--- config.mk ---
export PLATFORM = asap7
export DESIGN_NAME = multicycle_ctrl
export DESIGN_NICKNAME = d
export VERILOG_FILES = /design/src/rtl/multicycle_ctrl.sv
export SDC_FILE = /design/constraint.sdc
export NUM_CORES = 1
export LEC_CHECK = 0
export ABC_AREA = 1
export BUFFER_PORTS_ARGS = -buffer_cell BUFx3_ASAP7_75t_R
export CAP_MARGIN = 10
export CORE_ASPECT_RATIO = 1.75
export CORE_MARGIN = 1
export CORE_UTILIZATION = 40
export CORNER = TC
export CTS_CLUSTER_DIAMETER = 10
export CTS_CLUSTER_SIZE = 10
export DETAILED_ROUTE_END_ITERATION = 10
export PLACE_DENSITY = 0.67
export SYNTH_ARGS = -nofsm -noshare
export SYNTH_HDL_FRONTEND = slang
export SYNTH_SLANG_ARGS = --single-unit
export TNS_END_PERCENT = 10
--- constraint.sdc ---
# times in ps, capacitances in fF
create_clock -name clk -period 520 [get_ports clk]
set_input_delay 78 -clock clk [delete_from_list [all_inputs] [get_ports clk]]
set_output_delay 78 -clock clk [all_outputs]
set_load 2 [all_outputs]
--- src/rtl/multicycle_ctrl.sv ---
// multicycle_ctrl: fetch/decode/exec/mem/wb control sequencer with an ack watchdog
module multicycle_ctrl #(
  parameter int unsigned WDT_CYCLES = 255
) (
  input  logic        clk,
  input  logic        rst,
  output logic        imem_req,
  input  logic        imem_ack,
  input  logic [31:0] inst,
  output logic        ir_we,
  output logic [2:0]  immgen_op,
  input  logic        br_taken,
  output logic        dmem_req,
  output logic        dmem_we,
  input  logic        dmem_ack,
  output logic        reg_we,
  output logic        pc_we,
  output logic [1:0]  pc_sel,
  output logic        err
);
  typedef enum logic [2:0] {FETCH, DECODE, EXEC, MEM, WB, TRAP} state_t;
  localparam logic [2:0] IMM0 = 3'd0, I_IMM = 3'd1, S_IMM = 3'd2, B_IMM = 3'd3, U_IMM = 3'd4, UJ_IMM = 3'd5;
  localparam logic [6:0] OP_LOAD = 7'b0000011, OP_IMM = 7'b0010011, OP_IMM32 = 7'b0011011;
  localparam logic [6:0] OP_JALR = 7'b1100111, OP_STORE = 7'b0100011, OP_BRANCH = 7'b1100011;
  localparam logic [6:0] OP_LUI = 7'b0110111, OP_AUIPC = 7'b0010111, OP_JAL = 7'b1101111;
  localparam logic [6:0] OP_OP = 7'b0110011, OP_OP32 = 7'b0111011;
  state_t state_q, state_d;
  logic [6:0] opc_q, opc_d;
  logic [2:0] imm_q, imm_d, dec_imm;
  logic [7:0] wdt_q, wdt_d;
  logic legal, wdt_exp, is_ld, is_st, is_br, unused;
  assign unused = ^inst[31:7];
  assign is_ld = opc_q == OP_LOAD;
  assign is_st = opc_q == OP_STORE;
  assign is_br = opc_q == OP_BRANCH;
  assign wdt_exp = wdt_q == 8'(WDT_CYCLES - 1);
  assign immgen_op = imm_q;
  assign err = state_q == TRAP;
  always_comb begin
    legal = 1'b1;
    dec_imm = IMM0;
    case (opc_q)
      OP_LOAD, OP_IMM, OP_IMM32, OP_JALR: dec_imm = I_IMM;
      OP_STORE: dec_imm = S_IMM;
      OP_BRANCH: dec_imm = B_IMM;
      OP_LUI, OP_AUIPC: dec_imm = U_IMM;
      OP_JAL: dec_imm = UJ_IMM;
      OP_OP, OP_OP32: dec_imm = IMM0;
      default: legal = 1'b0;
    endcase
  end
  // watchdog defaults to zero so any entry into FETCH or MEM starts a fresh count
  always_comb begin
    state_d = state_q;
    opc_d = opc_q;
    imm_d = imm_q;
    wdt_d = '0;
    imem_req = 1'b0;
    ir_we = 1'b0;
    dmem_req = 1'b0;
    dmem_we = 1'b0;
    reg_we = 1'b0;
    pc_we = 1'b0;
    pc_sel = 2'd0;
    case (state_q)
      FETCH: begin
        imem_req = 1'b1;
        if (imem_ack) begin
          ir_we = 1'b1;
          opc_d = inst[6:0];
          state_d = DECODE;
        end else if (wdt_exp) state_d = TRAP;
        else wdt_d = wdt_q + 8'd1;
      end
      DECODE: begin
        imm_d = dec_imm;
        state_d = legal ? EXEC : TRAP;
      end
      EXEC: begin
        pc_we = is_br;
        pc_sel = (is_br && br_taken) ? 2'd1 : 2'd0;
        state_d = is_br ? FETCH : (is_ld || is_st) ? MEM : WB;
      end
      MEM: begin
        dmem_req = 1'b1;
        dmem_we = is_st;
        if (dmem_ack) begin
          pc_we = is_st;
          state_d = is_st ? FETCH : WB;
        end else if (wdt_exp) state_d = TRAP;
        else wdt_d = wdt_q + 8'd1;
      end
      WB: begin
        reg_we = 1'b1;
        pc_we = 1'b1;
        pc_sel = (opc_q == OP_JAL) ? 2'd1 : (opc_q == OP_JALR) ? 2'd2 : 2'd0;
        state_d = FETCH;
      end
      default: ;
    endcase
    if (rst) {imem_req, ir_we, dmem_req, dmem_we, reg_we, pc_we, pc_sel} = '0;
  end
  always_ff @(posedge clk or posedge rst) begin
    if (rst) begin
      state_q <= FETCH;
      opc_q <= '0;
      imm_q <= IMM0;
      wdt_q <= '0;
    end else begin
      state_q <= state_d;
      opc_q <= opc_d;
      imm_q <= imm_d;
      wdt_q <= wdt_d;
    end
  end
endmodule

### After elaboration in Yosys (flattened, before gate mapping)

Index checks and enable logic that the tools add are counted.

* add/sub/neg operators: 1
* equality and inequality tests: 17
* mux-type cells: 33
* reductions and logical operators: 8

Operators by type and width (number)
* $pmux 3 s5: 2
* $eq 7x6->1 const B: 4
* $mux 8: 3
* $eq 7x5->1 const B: 3
* $eq 7x7->1 const B: 3
* $mux 3: 7
* $pmux 8 s2: 1
* $mux 1: 15
* $reduce_or 11->1: 1
* $add 8x1->8 const B: 1
* $eq 8x8->1 const B: 1
* $eq 7x2->1 const B: 1
* $eq 3x2->1 const B: 2
* $eq 3x3->1 const B: 2
* $mux 2: 3
* $reduce_bool 5->1: 1
* $pmux 2 s2: 1
* $reduce_or 4->1: 1
* $eq 3x1->1 const B: 1
* $logic_not 3->1: 1
* $pmux 1 s3: 1
* $reduce_and 2->1: 1
* $reduce_or 2->1: 1
* $logic_and 1x1->1: 1
* $logic_or 1x1->1: 1

* output and inout port bits: 12
* word-level logic and storage cells: 63
* flip-flop bits (word level): 21
* input bits: 37

### Logic depth before layout (Yosys ltp)

* depth in word-level cells: 5
* depth in mapped cells: 8
* mapped depth without buffers: 8

### Least setup slack after synthesis

OpenSTA, ideal clock, no wires.

* kind: input -> output
* start point: in rst
* end point: out pc_sel[1]
* setup slack: 217.2 ps
* arrival time: 224.8 ps
* data required time: 442.0 ps
* path buffers: 0
* stages on the path: 3
* path through: INVx1 AND2x2 AND3x1

* longest elaborated chain between the ends: 1

Ends and longest elaborated chain
* from (decl): line 6 `input logic rst,`
* $mux 2: line 101 `if (rst) {imem_req, ir_we, dmem_req, dmem_we, reg_we, pc_we, pc_sel} = '0;`
* to (decl): line 18 `output logic [1:0] pc_sel,`

Every way passes these cells.

### Worst setup path in the final report

* start point: reg opc_q[4]
* end point: out pc_we

* longest elaborated chain between the ends: 4
* elaborated cells on any way between the ends: 5
* classes of those cells: 2 x eq/ne; 3 x mux

Ends and longest elaborated chain
* from (decl): line 28 `logic [6:0] opc_q, opc_d;`
* from (signal assigned): line 111 `opc_q <= opc_d;`
* $eq 7x6->1: line 34 `assign is_st = opc_q == OP_STORE;`
* $mux 1: line 87 `if (dmem_ack) begin`
* $pmux 1 s3 (*): line 65 `case (state_q)`
* $mux 1 (*): line 101
* to (decl): line 17 `output logic pc_we,`

Every way passes the cells marked *; elsewhere a longest branch is shown, timed or not.

==> results.json <==
{
  "m4_length_um": 24,
  "synthFlopType": "DFFASRHQNx1",
  "end_kind": "primary output",
  "critPathLaunchType": "flop",
  "track_usage_pct": 5.20,
  "h-tree-depth": 1,
  "cp_max_fo": 5,
  "grt_pass1_wl_um": 603,
  "required_ps": 442,
  "yosys.area.top_type": "DFFASRHQNx1",
  "clock_latency_ps": 49,
  "grt_max_degree": 15,
  "syn_inst": 164,
  "p_per_area_nw_per_um2": 2360,
  "setup_viol": 0,
  "crit_chain": "INVx2 -> NOR2x1 -> AND2x4 -> NAND2x1 -> INVx2 -> AO21x1 -> OA21x2 -> BUFx3",
  "die_area_um2": 88.4,
  "synthToLayoutAreaGrowth_pct": 24.6,
  "fin_skew_ps": 5.59,
  "drive_above_1_share_pct": 33.3,
  "cts_max_path_buffers": 2,
  "cts_setup_buffers": 0,
  "core-area_um2": 52.1,
  "rsz0062_at_grt": "no",
  "maxClockFrequency_mhz": 2630,
  "numCtsBuffers": 3,
  "root_buffer": "BUFx2",
  "fin_tns_setup_ps": 0,
  "antenna_left": 0,
  "cts_tree": "built",
  "clk_pin_slew_ps": 39,
  "routed_wirelength_um": 347,
  "path_class": "reg -> out",
  "nets": 248,
  "via_per_inst": 5.04,
  "yosysMostFrequentCell": "NAND2x1",
  "hold_path_class": "in -> reg",
  "drv_slew": 0,
  "grt_pass1_vias": 1412,
  "io_buffers": 23,
  "critPathArrivalTime_ps": 302,
  "netlist_area_um2": 21.5,
  "synthArstFlopShare_pct": 100,
  "n_antenna_cell": 0,
  "route.detailed.drc": 0,
  "fin_crit_ps": 380,
  "overflow": 0,
  "postLayoutCoreUtil_pct": 51.6,
  "num_vias": 1412,
  "tightest_slew_ps": 113,
  "die_w_um": 7.55,
  "synth.top_cell.area_share_pct": 36.9,
  "ys_ff_latch": 21,
  "maxCapViolations": 0,
  "place.gp.congestion": 0.496,
  "first_iter_violations": 15,
  "synthDistinctLibCells": 25,
  "cts_hold_buf": 0,
  "cp_common_cell": "INVx2",
  "wl_per_cell_um": 1.24,
  "synth_common_cells": "NAND2x1, DFFASRHQNx1, AND3x1, INVx1, NOR2x1",
  "initial_core_util_pct": 41.4,
  "ir_drop_uv": 1190,
  "die_h_um": 11.7,
  "cts.repair.resized": 0,
  "wl_m2_um": 122,
  "num_io_pins": 49,
  "slowest_delay_ps": 90,
  "dp_hpwl_um": 292,
  "outcome": "finished clean",
  "m3_length_um": 189,
  "synth_top_cells_by_area": "DFFASRHQNx1, NAND2x1, AND3x1",
  "std_cell_rows": 35,
  "cts_sinks": 21,
  "min_period_over_period_pct": 73.0,
  "total_leakage_power_nw": 23.2,
  "avgSynthCellArea_um2": 0.131,
  "first_pass_iters": 2,
  "ys_warn_count": 1,
  "hold_viol_final": 0,
  "seq_area_frac_synth_pct": 36.9,
  "cpMaxStageDelayCell": "DFFASRHQNx1",
  "slew_headroom_pct": 64.8
}
[metrics by stage]
step                cells  setup slack [ps]  power, mW  hold slack, ps  cell area, µm²
global route          280               128     0.0657            40.7            26.8
detailed placement    276               200     0.0356            57.0            26.4
floorplan             184               217     0.0332            54.8            22.4
global placement      276               201     0.0356            56.6            26.4
finish                280               140     0.0635            42.7            26.8
CTS                   280               138     0.0641            41.7            26.8
[layout make-up]
class / count / area [µm²]
Fill cell: 314 / 25.2
Multi-Input combinational cell: 117 / 12.2
Tie cell: 21 / 0.919
Tap cell: 70 / 2.04
Sequential cell: 21 / 7.96
Clock buffer: 4 / 0.423
Timing Repair Buffer: 24 / 2.10
Inverter: 23 / 1.20
[kinds of logic after synthesis]
group | Yosys count | synth area share, %
buf+inv | 25 | 6.22
compound gates | 29 | 14.3
other cells | 1 | 0.203
xor+xnor | 1 | 0.744
flops | 21 | 36.9
simple gates | 87 | 41.6
[flip-flops by register name, summed over array words and instances, names as in the netlist]
signal / cells
wdt_q: 8
opc_q: 7
immgen_op: 3
state_q: 3
[path summary, 6_finish.rpt]
| check | from | to | slack, ps | cells after the start |
|---|---|---|---|---|
| min in group asynchronous | rst | wdt_q[0]$_DFF_PP0_ | 50 | 2 |
| setup / recovery | opc_q[4]$_DFFE_PP0P_ | pc_we | 140 | 8 |
| hold / removal | inst[1] | opc_q[1]$_DFFE_PP0P_ | 43 | 2 |
| setup reg to reg | state_q[1]$_DFFE_PP0P_ | wdt_q[5]$_DFF_PP0_ | 265 | 5 |
| hold reg to reg | immgen_op[0]$_DFFE_PP0P_ | immgen_op[0]$_DFFE_PP0P_ | 54 | 1 |
| max in group asynchronous | rst | immgen_op[0]$_DFFE_PP0P_ | 394 | 3 |
[metal layers]
layer	up-vias	share of wire (%)	track usage (%)
M6	0	0	0
M5	0	3.5	1.95
M2	761	35	10.0
M7	-	0	0
M3	44	54	11.5
M4	11	6.9	1.57
M1	596	-	-
[report_power, final]
group	switching, mW	internal (mW)	total [mW]
Sequential	0	0.0296	0.0296
Combinational	0.00308	0.00177	0.00486
Clock	0.0150	0.0140	0.0290
[critical path: cells and delay by family (launching register included)]
family                 cells  cell delay (ps)
DFF                        1               90
and+or+nand+nor            3               64
buffers and inverters      3               52
AOI/OAI and AO/OA          2               46
[cells in the final DEF, fill, tap and decap left out, types with 8 or more instances in the layout]
master,count
INVx1,13
NOR2x1,13
DFFASRHQNx1,21
TIEHIx1,21
NAND2x1,25
BUFx3,24
OAI21x1,8
AND3x1,13
INVx2,8
(Power assumes the default switching activity.)
